## config.mk

```make
export PLATFORM = ihp-sg13g2
export DESIGN_NAME = fibo_controller
export DESIGN_NICKNAME = d
export VERILOG_FILES = /design/src/rtl/fibo_pkg.sv /design/src/rtl/fibo_controller.sv
export SDC_FILE = /design/constraint.sdc
export NUM_CORES = 1
export LEC_CHECK = 0
export BUFFER_PORTS_ARGS = -buffer_cell sg13g2_buf_2
export CELL_PAD_IN_SITES_DETAIL_PLACEMENT = 0
export CELL_PAD_IN_SITES_GLOBAL_PLACEMENT = 1
export CORE_AREA = 35 35 98 101
export DETAILED_ROUTE_END_ITERATION = 8
export DIE_AREA = 0 0 133 136
export PLACE_DENSITY = 0.52
export SLEW_MARGIN = 20
export SYNTH_ARGS = -nofsm -noshare
export SYNTH_HDL_FRONTEND = slang
export SYNTH_SLANG_ARGS = --single-unit
```

## constraint.sdc

```tcl
create_clock -name Clk -period 1.7 [get_ports Clk]
set_input_delay 0.17 -clock Clk [delete_from_list [all_inputs] [get_ports Clk]]
set_output_delay 0.17 -clock Clk [all_outputs]
set_load 0.01 [all_outputs]
```

## src/rtl/fibo_pkg.sv

```systemverilog
// -----------------------------------------------------------------------------
// fibo_pkg
// Shared definitions for the Fibonacci controller and its datapath:
//   - data / address / opcode widths
//   - ALU opcode constants and register-file index constants
//   - controller state enum and the per-state control word decode
// -----------------------------------------------------------------------------
package fibo_pkg;

  localparam int FIBO_W_CNT  = 4;
  localparam int FIBO_W_ADDR = 2;
  localparam int FIBO_W_OP   = 3;

  typedef logic [FIBO_W_ADDR-1:0] addr_t;
  typedef logic [FIBO_W_OP-1:0]   op_t;

  localparam op_t OP_NOP   = 3'b000;
  localparam op_t OP_ONE   = 3'b001;  // result = 1
  localparam op_t OP_DEC   = 3'b011;  // result = A - 1
  localparam op_t OP_ADD   = 3'b110;  // result = A + B
  localparam op_t OP_PASSB = 3'b111;  // result = B

  localparam addr_t R_NUM0 = 2'd0;
  localparam addr_t R_NUM1 = 2'd1;
  localparam addr_t R_TMP  = 2'd2;
  localparam addr_t R_CNT  = 2'd3;

  typedef enum logic [3:0] {
    IDLE, LDCNT, INIT0, INIT1, MOV, ADD, SWP, DEC, DONE
  } state_e;

  // Datapath control word presented in each state (write enable handled apart).
  typedef struct packed {
    addr_t wa;
    logic  ld;
    addr_t ra1;
    addr_t ra2;
    op_t   op;
  } ctrl_t;

  function automatic ctrl_t state_ctrl(input state_e s);
    ctrl_t c;
    c = '0;
    case (s)
      LDCNT:   c = '{wa: R_CNT,  ld: 1'b1, ra1: R_NUM0, ra2: R_NUM0, op: OP_NOP};
      INIT0:   c = '{wa: R_NUM0, ld: 1'b0, ra1: R_NUM0, ra2: R_NUM0, op: OP_ONE};
      INIT1:   c = '{wa: R_NUM1, ld: 1'b0, ra1: R_NUM1, ra2: R_NUM0, op: OP_ONE};
      MOV:     c = '{wa: R_TMP,  ld: 1'b0, ra1: R_NUM0, ra2: R_NUM0, op: OP_PASSB};
      ADD:     c = '{wa: R_NUM0, ld: 1'b0, ra1: R_NUM0, ra2: R_NUM1, op: OP_ADD};
      SWP:     c = '{wa: R_NUM1, ld: 1'b0, ra1: R_NUM1, ra2: R_TMP,  op: OP_PASSB};
      DEC:     c = '{wa: R_CNT,  ld: 1'b0, ra1: R_CNT,  ra2: R_NUM0, op: OP_DEC};
      // DONE keeps R0 on the ALU output so data_out and the ALU agree.
      DONE:    c = '{wa: R_NUM0, ld: 1'b0, ra1: R_NUM0, ra2: R_NUM0, op: OP_PASSB};
      default: c = '0;
    endcase
    return c;
  endfunction

endpackage

```

## src/rtl/fibo_controller.sv

```systemverilog
// -----------------------------------------------------------------------------
// fibo_controller
// Sequences FIBO_DATAPATH to compute F(count+2), F(1)=F(2)=1:
//   R3<=count, R0<=1, R1<=1, then repeat {R2<=R0; R0<=R0+R1; R1<=R2; R3<=R3-1}
//   until the decrement result is zero. done is high while data_out holds R0.
// Ports:
//   Clk, Rst_n            clock, asynchronous active-low reset
//   start                 level request, sampled only in IDLE
//   count                 iteration count (zero-ness latched at acceptance)
//   zero_flag             datapath ALU result == 0
//   wrt_adder, wrt_en     datapath write address / enable
//   load_data             select external count as write data
//   rd_addr1, rd_addr2    ALU operand addresses
//   alu_opcode            ALU operation
//   busy                  high from start acceptance until DONE
//   done                  high in DONE
//   ovf                   only with FIBO_OVF_DETECT_EN: result exceeds 4 bits
// Configuration macro: FIBO_OVF_DETECT_EN
// -----------------------------------------------------------------------------
module fibo_controller
  import fibo_pkg::*;
#(
  parameter int W_CNT  = FIBO_W_CNT,
  parameter int W_ADDR = FIBO_W_ADDR,
  parameter int W_OP   = FIBO_W_OP
) (
  input  logic              Clk,
  input  logic              Rst_n,
  input  logic              start,
  input  logic [W_CNT-1:0]  count,
  input  logic              zero_flag,
`ifdef FIBO_OVF_DETECT_EN
  output logic              ovf,
`endif
  output logic [W_ADDR-1:0] wrt_adder,
  output logic              wrt_en,
  output logic              load_data,
  output logic [W_ADDR-1:0] rd_addr1,
  output logic [W_ADDR-1:0] rd_addr2,
  output logic [W_OP-1:0]   alu_opcode,
  output logic              busy,
  output logic              done
);

  state_e r_state;
  logic   r_cnt_zero;  // count==0 at acceptance: skip the loop entirely
  ctrl_t  w_ctrl;
  logic   w_active;

  // NOTE: every register here is written with <= so all of them sample the
  // pre-edge values of one another.
  always_ff @(posedge Clk or negedge Rst_n) begin
    if (!Rst_n) begin
      r_state    <= IDLE;
      r_cnt_zero <= 1'b0;
    end else begin
      case (r_state)
        IDLE: if (start) begin
          r_state    <= LDCNT;
          r_cnt_zero <= (count == '0);
        end
        LDCNT:   r_state <= INIT0;
        INIT0:   r_state <= INIT1;
        INIT1:   r_state <= r_cnt_zero ? DONE : MOV;
        MOV:     r_state <= ADD;
        ADD:     r_state <= SWP;
        SWP:     r_state <= DEC;
        // zero_flag reflects R3-1 computed this cycle, i.e. the last pass.
        DEC:     r_state <= zero_flag ? DONE : MOV;
        // Wait for start to drop so a held request cannot retrigger.
        DONE:    if (!start) r_state <= IDLE;
        default: r_state <= IDLE;
      endcase
    end
  end

`ifdef FIBO_OVF_DETECT_EN
  // F(count+2) > 15 exactly when count+2 >= 8; extra bit avoids wrap at 14/15.
  logic r_ovf;
  always_ff @(posedge Clk or negedge Rst_n) begin
    if (!Rst_n) begin
      r_ovf <= 1'b0;
    end else if (r_state == IDLE && start) begin
      r_ovf <= (({1'b0, count} + (W_CNT+1)'(2)) >= (W_CNT+1)'(8));
    end else if (r_state == DONE && !start) begin
      r_ovf <= 1'b0;
    end
  end
  assign ovf = r_ovf;
`endif

  // NOTE: each signal gets its value at the top of the block, so no path
  // through it leaves a latch behind.
  always_comb begin
    w_ctrl   = state_ctrl(r_state);
    w_active = (r_state inside {LDCNT, INIT0, INIT1, MOV, ADD, SWP, DEC});
  end

  assign wrt_adder  = w_ctrl.wa;
  assign load_data  = w_ctrl.ld;
  assign rd_addr1   = w_ctrl.ra1;
  assign rd_addr2   = w_ctrl.ra2;
  assign alu_opcode = w_ctrl.op;
  assign wrt_en     = w_active;
  assign busy       = w_active;
  assign done       = (r_state == DONE);

endmodule

```

==> metrics.log, run 1 <==
INFO  metric status = complete, no violations
INFO  metric yosysTopAreaCellShare = 34.7%
INFO  metric yosys.area.top_type = dfrbpq_1
INFO  metric antenna_cells_inserted = 0
INFO  metric worst_clock_skew = 0.00496 ns
INFO  metric most_frequent_cells_in_the_layout = buf_2, nor2_1, nor2b_1
INFO  metric cts_inserted_buffers = 3
INFO  metric static-leakage-power = 181 nW
INFO  metric start_util = 18.6%
INFO  metric clock_tree.buffer_depth = 2
INFO  metric h_tree_levels = 1
INFO  metric clkLatencyLatePin = 0.14 ns
INFO  metric critical_path.reg2reg.endpoint = r_state[3]$_DFFE_PN0P_
INFO  metric design.die.area = 0.0181 mm2
INFO  metric fraction_of_layout_cells_with_a_size_suffix_above_1 = 31.2%
INFO  metric maxSlewHeadroom = 93.2%
INFO  metric synth_sequential_area_ratio = 34.7%
INFO  metric mean_routed_wirelength_per_cell = 25.7 um
INFO  metric start_kind = register
INFO  metric rr_startpoint = r_state[2]$_DFFE_PN0P_
INFO  metric clkSlewWorstSetupHoldPaths = 0.04 ns
INFO  metric worst_hold_path_type = in -> async
INFO  metric rsz0062_at_grt = false
INFO  metric setup_viol_count_final = 0
INFO  metric layout_commonest_cell = buf_2
INFO  metric drt-pass1-iter-count = 2
INFO  metric worst-path-max-fanout = 8
INFO  metric ant_nets = 0
INFO  metric io_pins = 21
INFO  metric dieWidth = 133 um
INFO  metric cts_repair_resize_count = 0
INFO  metric die_height = 136 um
INFO  metric root_buffer = buf_2
INFO  metric post_synth_instance_area = 706 um2
INFO  metric placementRows = 16
INFO  metric overflow = 0
INFO  metric tap_cells = 0
INFO  metric rrSetupSlack = 0.77 ns
INFO  metric syn_to_final_growth = 25.7%
INFO  metric synth_cell_types = 21
INFO  metric routed_via_density = 5.03
INFO  metric grt_overall_usage = 1.56%
INFO  metric grt_max_degree = 9
INFO  metric ir_drop_worst_vdd = 3310 uV
INFO  metric place.port_buffers = 20
INFO  metric clock_sink_count = 5
INFO  metric detail_route.iter0.violations = 15
INFO  metric first_global_vias = 406
INFO  metric postSynthNetCount = 62
INFO  metric slew_viol_final = 0
INFO  metric drv.max_cap_violation_count = 0
INFO  metric cts_tree = built
INFO  metric period_needed = 1.15 ns
INFO  metric crit_required = 1.53 ns
INFO  metric postLayoutCoreUtil = 23.3%
INFO  metric grt_antenna_before_repair = 0
INFO  metric grt_pass1_wl = 2.84 mm
INFO  metric dr_total_vias = 387
INFO  metric post_synth.cell_area_avg = 13.1 um2
INFO  metric postCtsSetupBuffers = 0
INFO  metric highest_achievable_clock_rate = 0.868 GHz
INFO  metric power_density = 880 mW/mm2
INFO  metric postSynthRegisterBits = 5
INFO  metric post_synth_main_area_contributors = dfrbpq_1, nor2b_1, nor2_1
INFO  metric final_hold_viol_count = 0
INFO  metric post_route_setup_tns = 0 ns
INFO  metric yosys_synthesis_warning_count = 1
INFO  metric gpl.final_weighted_congestion = 0.461
INFO  metric drv_fanout = 0
INFO  metric critical_path.endpoint_type = output pin
INFO  metric nets = 86
INFO  metric place.detailed.hpwl = 1.72 mm
INFO  metric min_period_over_period = 67.8%
INFO  metric core_area = 0.00380 mm2
INFO  metric rr_worst_depth = 4
INFO  metric remaining_drc_errors = 0
INFO  metric netlist_instances = 54
INFO  metric routed_wirelength = 1.98 mm
INFO  metric cts-hold-fix-buffers = 0
INFO  metric cp_data_arrival_time = 0.98 ns
INFO  metric critPathKind = reg -> out
INFO  metric timing_worst_slew_pin_value = 0.170 ns
-- flip-flops by register name (all words and copies together), names as in the netlist --
| name | flops |
|---|---|
| r_state | 4 |
| r_cnt_zero | 1 |
-- through the flow --
stage | power, mW | hold slack (ns) | cell area [um2] | worst slack, ns | std cells
finish | 0.780 | 0.237 | 887 | 0.548 | 77
global route | 0.848 | 0.235 | 887 | 0.457 | 77
CTS | 0.804 | 0.237 | 887 | 0.530 | 77
detailed placement | 0.735 | 0.280 | 855 | 0.702 | 73
global placement | 0.745 | 0.273 | 855 | 0.715 | 73
floorplan | 0.576 | 0.267 | 706 | 0.923 | 54
-- synthesized netlist by cell type --
library cell / instances
a22oi_1: 1
nor3_1: 5
buf_8: 1
dfrbpq_1: 5
nand4_1: 1
nor2_2: 1
buf_4: 1
o21ai_1: 4
nor4_1: 1
nand3b_1: 1
nor2b_1: 6
buf_2: 1
buf_1: 2
a21oi_1: 3
xnor2_1: 1
nand3_1: 2
nand2_1: 4
mux2_1: 2
nor2_1: 7
and2_1: 1
inv_1: 4
-- layer usage --
metal	track usage (%)	vias to the layer above	wire (um)
Metal1	-	228	-
Metal4	0	0	0
Metal2	3.45	159	1090
Metal5	0	-	0
Metal3	2.83	0	890
-- final cells by class --
type	count	area, um2
inverter	4	21.8
clock inverter	1	5.44
timing repair buffer	24	210
clock buffer	3	27.2
multi-input combinational	40	377
fill	297	2920
sequential	5	245
-- how the worst max path moves through the flow --
stage | from | endpoint
floorplan | r_state[1]$_DFFE_PN0P_ | wrt_en
global placement | r_state[2]$_DFFE_PN0P_ | alu_opcode[1]
detailed placement | r_state[2]$_DFFE_PN0P_ | alu_opcode[1]
CTS | r_state[2]$_DFFE_PN0P_ | alu_opcode[1]
global route | r_state[2]$_DFFE_PN0P_ | alu_opcode[2]
finish | r_state[2]$_DFFE_PN0P_ | alu_opcode[1]
-- critical path, stage by stage, from the launching register on --
cell and delay, ns:
dfrbpq_1 0.20, buf_1 0.15, nor2_2 0.12, nand3b_1 0.19, o21ai_1 0.08, buf_2 0.11
-- cell families after synthesis --
logic type | Yosys count | share of synthesized area, %
buffers and inverters | 9 | 11.8
DFF | 5 | 34.7
and+or+nand+nor | 29 | 35.7
AOI/OAI and AO/OA | 8 | 10.5
xor gates and xnor gates | 1 | 2.06
muxes | 2 | 5.14
-- report_power, final --
group,internal (mW),switching [mW],total (mW)
Clock,0.0364,0.0300,0.0665
Combinational,0.211,0.235,0.446
Sequential,0.231,0.0370,0.268
No activity file was read; power rests on OpenSTA's default activity.
==> inputs of run 2 (changes only) <==
PLACE_DENSITY = 0.54   (was 0.52)
clock period = 1 ns   (was 1.7 ns; I/O delays follow)
==> run 2 against run 1 <==
Against the previous run:
- non-clock buffer count rose by 3
- setup slack lost 0.49 ns
- cell count grew 3.9%
- clock skew barely moved
- first-iteration DRC count down 47%
- largest power group unchanged
- highest routed layer unchanged
==> metrics.log, run 2 (synthesis results as in run 1) <==
INFO  metric period_needed = 0.942 ns
INFO  metric tap_cells = 0 (unchanged)
INFO  metric layout_commonest_cell = buf_2 (unchanged)
INFO  metric timing_worst_slew_pin_value = 0.170 ns (about the same)
INFO  metric placementRows = 16 (unchanged)
INFO  metric grt_use_metal4 = 0% (unchanged)
INFO  metric rsz0062_at_grt = true (was false)
INFO  metric place.detailed.hpwl = 1.87 mm (was 1.72 mm)
INFO  metric clkSlewWorstSetupHoldPaths = 0.04 ns (about the same)
INFO  metric grt_use_metal3 = 3.32% (was 2.83%)
INFO  metric routed_via_density = 5.34 (was 5.03)
INFO  metric die_height = 136 um (unchanged)
INFO  metric final_hold_viol_count = 0 (unchanged)
INFO  metric start_util = 18.6% (unchanged)
INFO  metric maxSlewHeadroom = 93.2% (about the same)
INFO  metric worst_setup_slack_post_dpl = 0.184 ns (was 0.702 ns)
INFO  metric first_global_vias = 456 (was 406)
INFO  metric setup_viol_count_final = 0 (unchanged)
INFO  metric metal2_usage = 3.17% (was 3.45%)
INFO  metric static-leakage-power = 181 nW (about the same)
INFO  metric ant_nets = 0 (unchanged)
INFO  metric slew_viol_final = 0 (unchanged)
INFO  metric worst_hold_path_type = in -> reg (was in -> async)
INFO  metric gpl.final_weighted_congestion = 0.498 (was 0.461)
INFO  metric power_density = 1510 mW/mm2 (was 880 mW/mm2)
INFO  metric grt.busiest_layer = Metal3 (was Metal2)
INFO  metric place.port_buffers = 20 (unchanged)
INFO  metric rrSetupSlack = 0.19 ns (was 0.77 ns)
INFO  metric clock_tree.buffer_depth = 2 (unchanged)
INFO  metric clock_sink_count = 5 (unchanged)
INFO  metric core_area = 0.00380 mm2 (unchanged)
INFO  metric dieWidth = 133 um (unchanged)
INFO  metric nets = 89 (was 86)
INFO  metric highest_achievable_clock_rate = 1.06 GHz
INFO  metric final-instance-count-excl-fill = 80 (was 77)
INFO  metric detail_route.iter0.violations = 8 (was 15)
INFO  metric crit_required = 0.90 ns (was 1.53 ns)
INFO  metric mean_routed_wirelength_per_cell = 27.7 um (was 25.7 um)
INFO  metric overflow = 0 (unchanged)
INFO  metric cp_data_arrival_time = 0.84 ns (was 0.98 ns)
INFO  metric holdPathStages = 3
INFO  metric ir_drop_worst_vdd = 8150 uV (was 3310 uV)
INFO  metric dpl-instance-area = 869 um2 (was 855 um2)
INFO  metric cts_tree = built (unchanged)
INFO  metric most_frequent_cells_in_the_layout = buf_2, nor2_1 (was buf_2, nor2_1, nor2b_1)
INFO  metric grt_max_degree = 9 (unchanged)
INFO  metric min_period_over_period = 94.2%
INFO  metric report.power.total = 1.39 mW (was 780 uW)
INFO  metric fraction_of_layout_cells_with_a_size_suffix_above_1 = 35.0% (was 31.2%)
INFO  metric remaining_drc_errors = 0 (unchanged)
INFO  metric drv.max_cap_violation_count = 0 (unchanged)
INFO  metric antenna_cells_inserted = 0 (unchanged)
INFO  metric syn_to_final_growth = 30.1% (was 25.7%)
INFO  metric worst_clock_skew = 0.00523 ns (was 0.00496 ns)
INFO  metric grt_pass1_wl = 3.12 mm (was 2.84 mm)
INFO  metric register_name_with_the_most_flops = r_state (unchanged)
INFO  metric root_buffer = buf_2 (unchanged)
INFO  metric layout.filler_cells = 292 (was 297)
INFO  metric layout_top_registers = r_state: 4 flops, r_cnt_zero: 1 flops (unchanged)
INFO  metric dr_total_vias = 427 (was 387)
INFO  metric drv_fanout = 0 (unchanged)
INFO  metric dpl.cell_count = 75 (was 73)
INFO  metric routed_wirelength = 2.21 mm (was 1.98 mm)
INFO  metric clkLatencyLatePin = 0.14 ns (about the same)
INFO  metric design_area = 918 um2 (was 887 um2)
INFO  metric rr_worst_depth = 4 (unchanged)
INFO  metric drt-pass1-iter-count = 3 (was 2)
INFO  metric grt_overall_usage = 1.63% (was 1.56%)
INFO  metric largest_register_ff_count = 4 (unchanged)
INFO  metric grt_antenna_before_repair = 0 (unchanged)
INFO  metric worst-path-max-fanout = 6 (was 8)
INFO  metric postLayoutSetupSlackWorst = 0.0585 ns (was 0.548 ns)
INFO  metric start_kind = register (unchanged)
INFO  metric status = complete, no violations (unchanged)
INFO  metric critical_path.endpoint_type = output pin (unchanged)
INFO  metric cts_inserted_buffers = 3 (unchanged)
INFO  metric h_tree_levels = 1 (unchanged)
INFO  metric critPathKind = reg -> out (unchanged)
INFO  metric io_pins = 21 (unchanged)
INFO  metric design.die.area = 0.0181 mm2 (unchanged)
INFO  metric cts-hold-fix-buffers = 0 (unchanged)
## run 2: changes by cell type in the layout (fill, tap and decap cells not counted)
cell,previous run,this run
buf_2,23,26
nor2b_1,6,5
nor2b_2,0,1
## run 2: cell type report
type / count / area [um2] / share of cell area, %
inverters: 4 / 21.8 / 2.37
repair buffers: 27 / 238 / 25.9
multi-input cells: 40 / 381 / 41.5
flip-flops and latches: 5 / 245 / 26.7
clock inverters: 1 / 5.44 / 0.593
clock buffers: 3 / 27.2 / 2.96
## run 2: critical path: stages (launching register included)
cell	delay (ns)
dfrbpq_1	0.24
buf_2	0.14
nor2b_2	0.06
nor3_1	0.11
nor2b_1	0.05
buf_2	0.09
## run 2: repair_timing
action	CTS	global route
resized for setup	1	3
setup endpoints to repair	1	10
pin swaps	0	2
setup buffers	0	1
## run 2: layer usage
metal / up-vias / wire [um]
Metal1: 232 / -
Metal2: 195 / 1080
Metal3: 0 / 1130
Metal4: 0 / 0
Metal5: - / 0
## run 2: stage by stage
stage,hold WS (ns),utilization (%),setup TNS [ns]
finish,0.157,24.1,0
global route,0.164,24.1,-0.0183
detailed placement,0.311,22.9,0
CTS,0.154,23.8,0
floorplan,0.197,-,0
global placement,0.301,22.9,0
## run 2: where the power goes
part           switching [mW]  internal [mW]
Clock                  0.0530         0.0619
Combinational           0.432          0.386
Sequential             0.0658          0.392
Total                   0.550          0.840
## run 2: worst paths after layout
check | start | endpoint
min in group asynchronous | Rst_n | r_state[2]$_DFFE_PN0P_
min | start | r_state[3]$_DFFE_PN0P_
max reg2reg | r_state[2]$_DFFE_PN0P_ | r_state[3]$_DFFE_PN0P_
max in group asynchronous | Rst_n | r_state[3]$_DFFE_PN0P_
min reg2reg | r_cnt_zero$_DFFE_PN0P_ | r_cnt_zero$_DFFE_PN0P_
max | r_state[2]$_DFFE_PN0P_ | wrt_adder[1]
==> inputs of run 3 (changes only) <==
CELL_PAD_IN_SITES_DETAIL_PLACEMENT = not set   (was 0)
CELL_PAD_IN_SITES_GLOBAL_PLACEMENT = not set   (was 1)
HOLD_SLACK_MARGIN = 0.1   (was not set)
PLACE_DENSITY = 0.43   (was 0.54)
SLEW_MARGIN = not set   (was 20)
==> run 3 against run 2 <==
Against the previous run:
- combinational power is 2.4% lower
- largest power group unchanged
- largest cell class unchanged
- cell area decreased by 0.79%
- fmax up 2.7%
- highest routed layer is now Metal4
- sequential power rose by 2%
- count of clock-buffer cells in the layout unchanged
- critical path type unchanged
- clock power hardly changed
- clock skew is essentially flat
==> metrics.log, run 3 (synthesis results as in run 1) <==
INFO  metric timing.critical_path.buf_inv = 2 (unchanged)
INFO  metric rsz0062_at_grt = true (unchanged)
INFO  metric ir_drop_worst_vdd = 8340 uV (was 8150 uV)
INFO  metric cp_data_arrival_time = 0.82 ns (was 0.84 ns)
INFO  metric io_pins = 21 (unchanged)
INFO  metric fraction_of_layout_cells_with_a_size_suffix_above_1 = 35.4% (was 35.0%)
INFO  metric grt_use_metal3 = 3.34% (was 3.32%)
INFO  metric crit_required = 0.90 ns (about the same)
INFO  metric power_density = 1520 mW/mm2 (was 1510 mW/mm2)
INFO  metric layout_top_registers = r_state: 4 flops, r_cnt_zero: 1 flops (unchanged)
INFO  metric cpLargestDelayFamily = buffers and inverters (was flip-flops)
INFO  metric grt_antenna_before_repair = 0 (unchanged)
INFO  metric post_route_setup_tns = 0 ns (unchanged)
INFO  metric worst_hold_path_type = in -> reg (unchanged)
INFO  metric report.power.total = 1.38 mW (was 1.39 mW)
INFO  metric grt_pass1_wl = 3.02 mm (was 3.12 mm)
INFO  metric die_height = 136 um (unchanged)
INFO  metric dr_wl_metal3 = 1.19 mm (was 1.13 mm)
INFO  metric metal2_usage = 3.14% (was 3.17%)
INFO  metric timing.critical_path.depth = 5 (unchanged)
INFO  metric placementRows = 16 (unchanged)
INFO  metric rr_worst_depth = 4 (unchanged)
INFO  metric drv.max_cap_violation_count = 0 (unchanged)
INFO  metric drv_fanout = 0 (unchanged)
INFO  metric syn_to_final_growth = 29.0% (was 30.1%)
INFO  metric clkSlewWorstSetupHoldPaths = 0.04 ns (about the same)
INFO  metric slowest_cell_on_the_critical_path = dfrbpq_1 (unchanged)
INFO  metric grt_overall_usage = 1.63% (unchanged)
INFO  metric grt.busiest_layer = Metal3 (unchanged)
INFO  metric layout.filler_cells = 288 (was 292)
INFO  metric finalHoldWorstSlack = 0.157 ns (about the same)
INFO  metric tap_cells = 0 (unchanged)
INFO  metric cts_inserted_buffers = 3 (unchanged)
INFO  metric clock_sink_count = 5 (unchanged)
INFO  metric timing_worst_slew_pin_value = 0.165 ns (was 0.170 ns)
INFO  metric clock_tree.buffer_depth = 2 (unchanged)
INFO  metric dr_wl_metal4 = 10 um (was 0 um)
INFO  metric area.sequential = 247 um2 (was 245 um2)
INFO  metric antenna_cells_inserted = 0 (unchanged)
INFO  metric critPathKind = reg -> out (unchanged)
INFO  metric dieWidth = 133 um (unchanged)
INFO  metric slew_viol_final = 0 (unchanged)
INFO  metric final-instance-count-excl-fill = 79 (was 80)
INFO  metric mean_routed_wirelength_per_cell = 27.1 um (was 27.7 um)
INFO  metric timing.critical_path.cells = buf_2 > nor2b_2 > nor3_1 > nor2b_1 > buf_2 (unchanged)
INFO  metric place.detailed.hpwl = 1.82 mm (was 1.87 mm)
INFO  metric static-leakage-power = 182 nW (was 181 nW)
INFO  metric period_needed = 0.917 ns (was 0.942 ns)
INFO  metric postLayoutSetupSlackWorst = 0.0831 ns (was 0.0585 ns)
INFO  metric cpPeakStageDelay = 0.22 ns (was 0.24 ns)
INFO  metric place.port_buffers = 20 (unchanged)
INFO  metric maxSlewHeadroom = 93.4% (was 93.2%)
INFO  metric multi_input_comb_area = 381 um2 (unchanged)
INFO  metric design.die.area = 0.0181 mm2 (unchanged)
INFO  metric routed_via_density = 5.39 (was 5.34)
INFO  metric setup_viol_count_final = 0 (unchanged)
INFO  metric detail_route.iter0.violations = 16 (was 8)
INFO  metric cts_tree = built (unchanged)
INFO  metric cts-hold-fix-buffers = 0 (unchanged)
INFO  metric first_global_vias = 449 (was 456)
INFO  metric critical_path.endpoint_type = output pin (unchanged)
INFO  metric h_tree_levels = 1 (unchanged)
INFO  metric min_period_over_period = 91.7% (was 94.2%)
INFO  metric layout_commonest_cell = buf_2 (unchanged)
INFO  metric grt_max_degree = 9 (unchanged)
INFO  metric core_area = 0.00380 mm2 (unchanged)
INFO  metric dpl.cell_count = 74 (was 75)
INFO  metric register_name_with_the_most_flops = r_state (unchanged)
INFO  metric start_util = 18.6% (unchanged)
INFO  metric drt-pass1-iter-count = 4 (was 3)
INFO  metric wl_metal2 = 946 um (was 1.08 mm)
INFO  metric gpl.final_weighted_congestion = 0.495 (was 0.498)
INFO  metric worst_setup_slack_post_dpl = 0.165 ns (was 0.184 ns)
INFO  metric remaining_drc_errors = 0 (unchanged)
INFO  metric routed_wirelength = 2.14 mm (was 2.21 mm)
INFO  metric holdPathStages = 3 (unchanged)
INFO  metric worst-path-max-fanout = 7 (was 6)
INFO  metric cp_common_cell = buf_2 (unchanged)
INFO  metric worst_clock_skew = 0.00511 ns (was 0.00523 ns)
INFO  metric highest_achievable_clock_rate = 1.09 GHz (was 1.06 GHz)
INFO  metric start_kind = register (unchanged)
INFO  metric most_frequent_cells_in_the_layout = buf_2, nor2_1, inv_1, nor2b_1, nor3_1 (was buf_2, nor2_1)
INFO  metric grt_use_metal4 = 0% (unchanged)
INFO  metric overflow = 0 (unchanged)
INFO  metric final_hold_viol_count = 0 (unchanged)
INFO  metric status = complete, no violations (unchanged)
INFO  metric dr_total_vias = 426 (was 427)
INFO  metric ant_nets = 0 (unchanged)
INFO  metric largest_register_ff_count = 4 (unchanged)
INFO  metric root_buffer = buf_2 (unchanged)
INFO  metric nets = 88 (was 89)
INFO  metric clkLatencyLatePin = 0.14 ns (about the same)
run 3: metal layers:
metal / part of all wire (%) / vias up
Metal3: 55 / 4
Metal5: 0 / -
Metal4: 0.47 / 0
Metal1: - / 231
Metal2: 44 / 191
run 3: metrics by stage:
stage	util [%]	instance area, um2
finish	24.0	911
global route	24.0	911
CTS	23.7	900
detailed placement	22.7	864
global placement	22.7	864
floorplan	-	706
run 3: tightest hold or removal path, delay by kind of cell:
kind            cells  cell delay, ns
buf+inv             2            0.10
compound gates      1            0.06
run 3: layout make-up:
cell class              count  area share, %
multi-input cells          40           41.8
flip-flops and latches      5           27.1
repair buffers             26           25.1
clock buffers               3           2.99
inverters                   4           2.39
clock inverters             1          0.598
run 3: final timing paths:
check / slack (ns) / startpoint / end
worst max register to register: 0.19 / r_state[2]$_DFFE_PN0P_ / r_state[3]$_DFFE_PN0P_
worst min-delay path: 0.16 / start / r_state[3]$_DFFE_PN0P_
worst min register to register: 0.35 / r_cnt_zero$_DFFE_PN0P_ / r_cnt_zero$_DFFE_PN0P_
min in group asynchronous: 0.17 / Rst_n / r_state[1]$_DFFE_PN0P_
max in group asynchronous: 0.80 / Rst_n / r_state[3]$_DFFE_PN0P_
worst max-delay path: 0.08 / r_state[2]$_DFFE_PN0P_ / wrt_adder[1]
run 3: report_power, final:
part / internal (mW) / switching (mW)
combinational: 0.378 / 0.418
sequential: 0.397 / 0.0721
clock: 0.0619 / 0.0528
total: 0.837 / 0.543
run 3: timing repair:
item,4_1_cts,5_1_grt
setup endpoints to repair,1,6
endpoints found under the hold margin,0,0
pin swaps,0,1
setup buffers,0,1
resized for setup,1,2
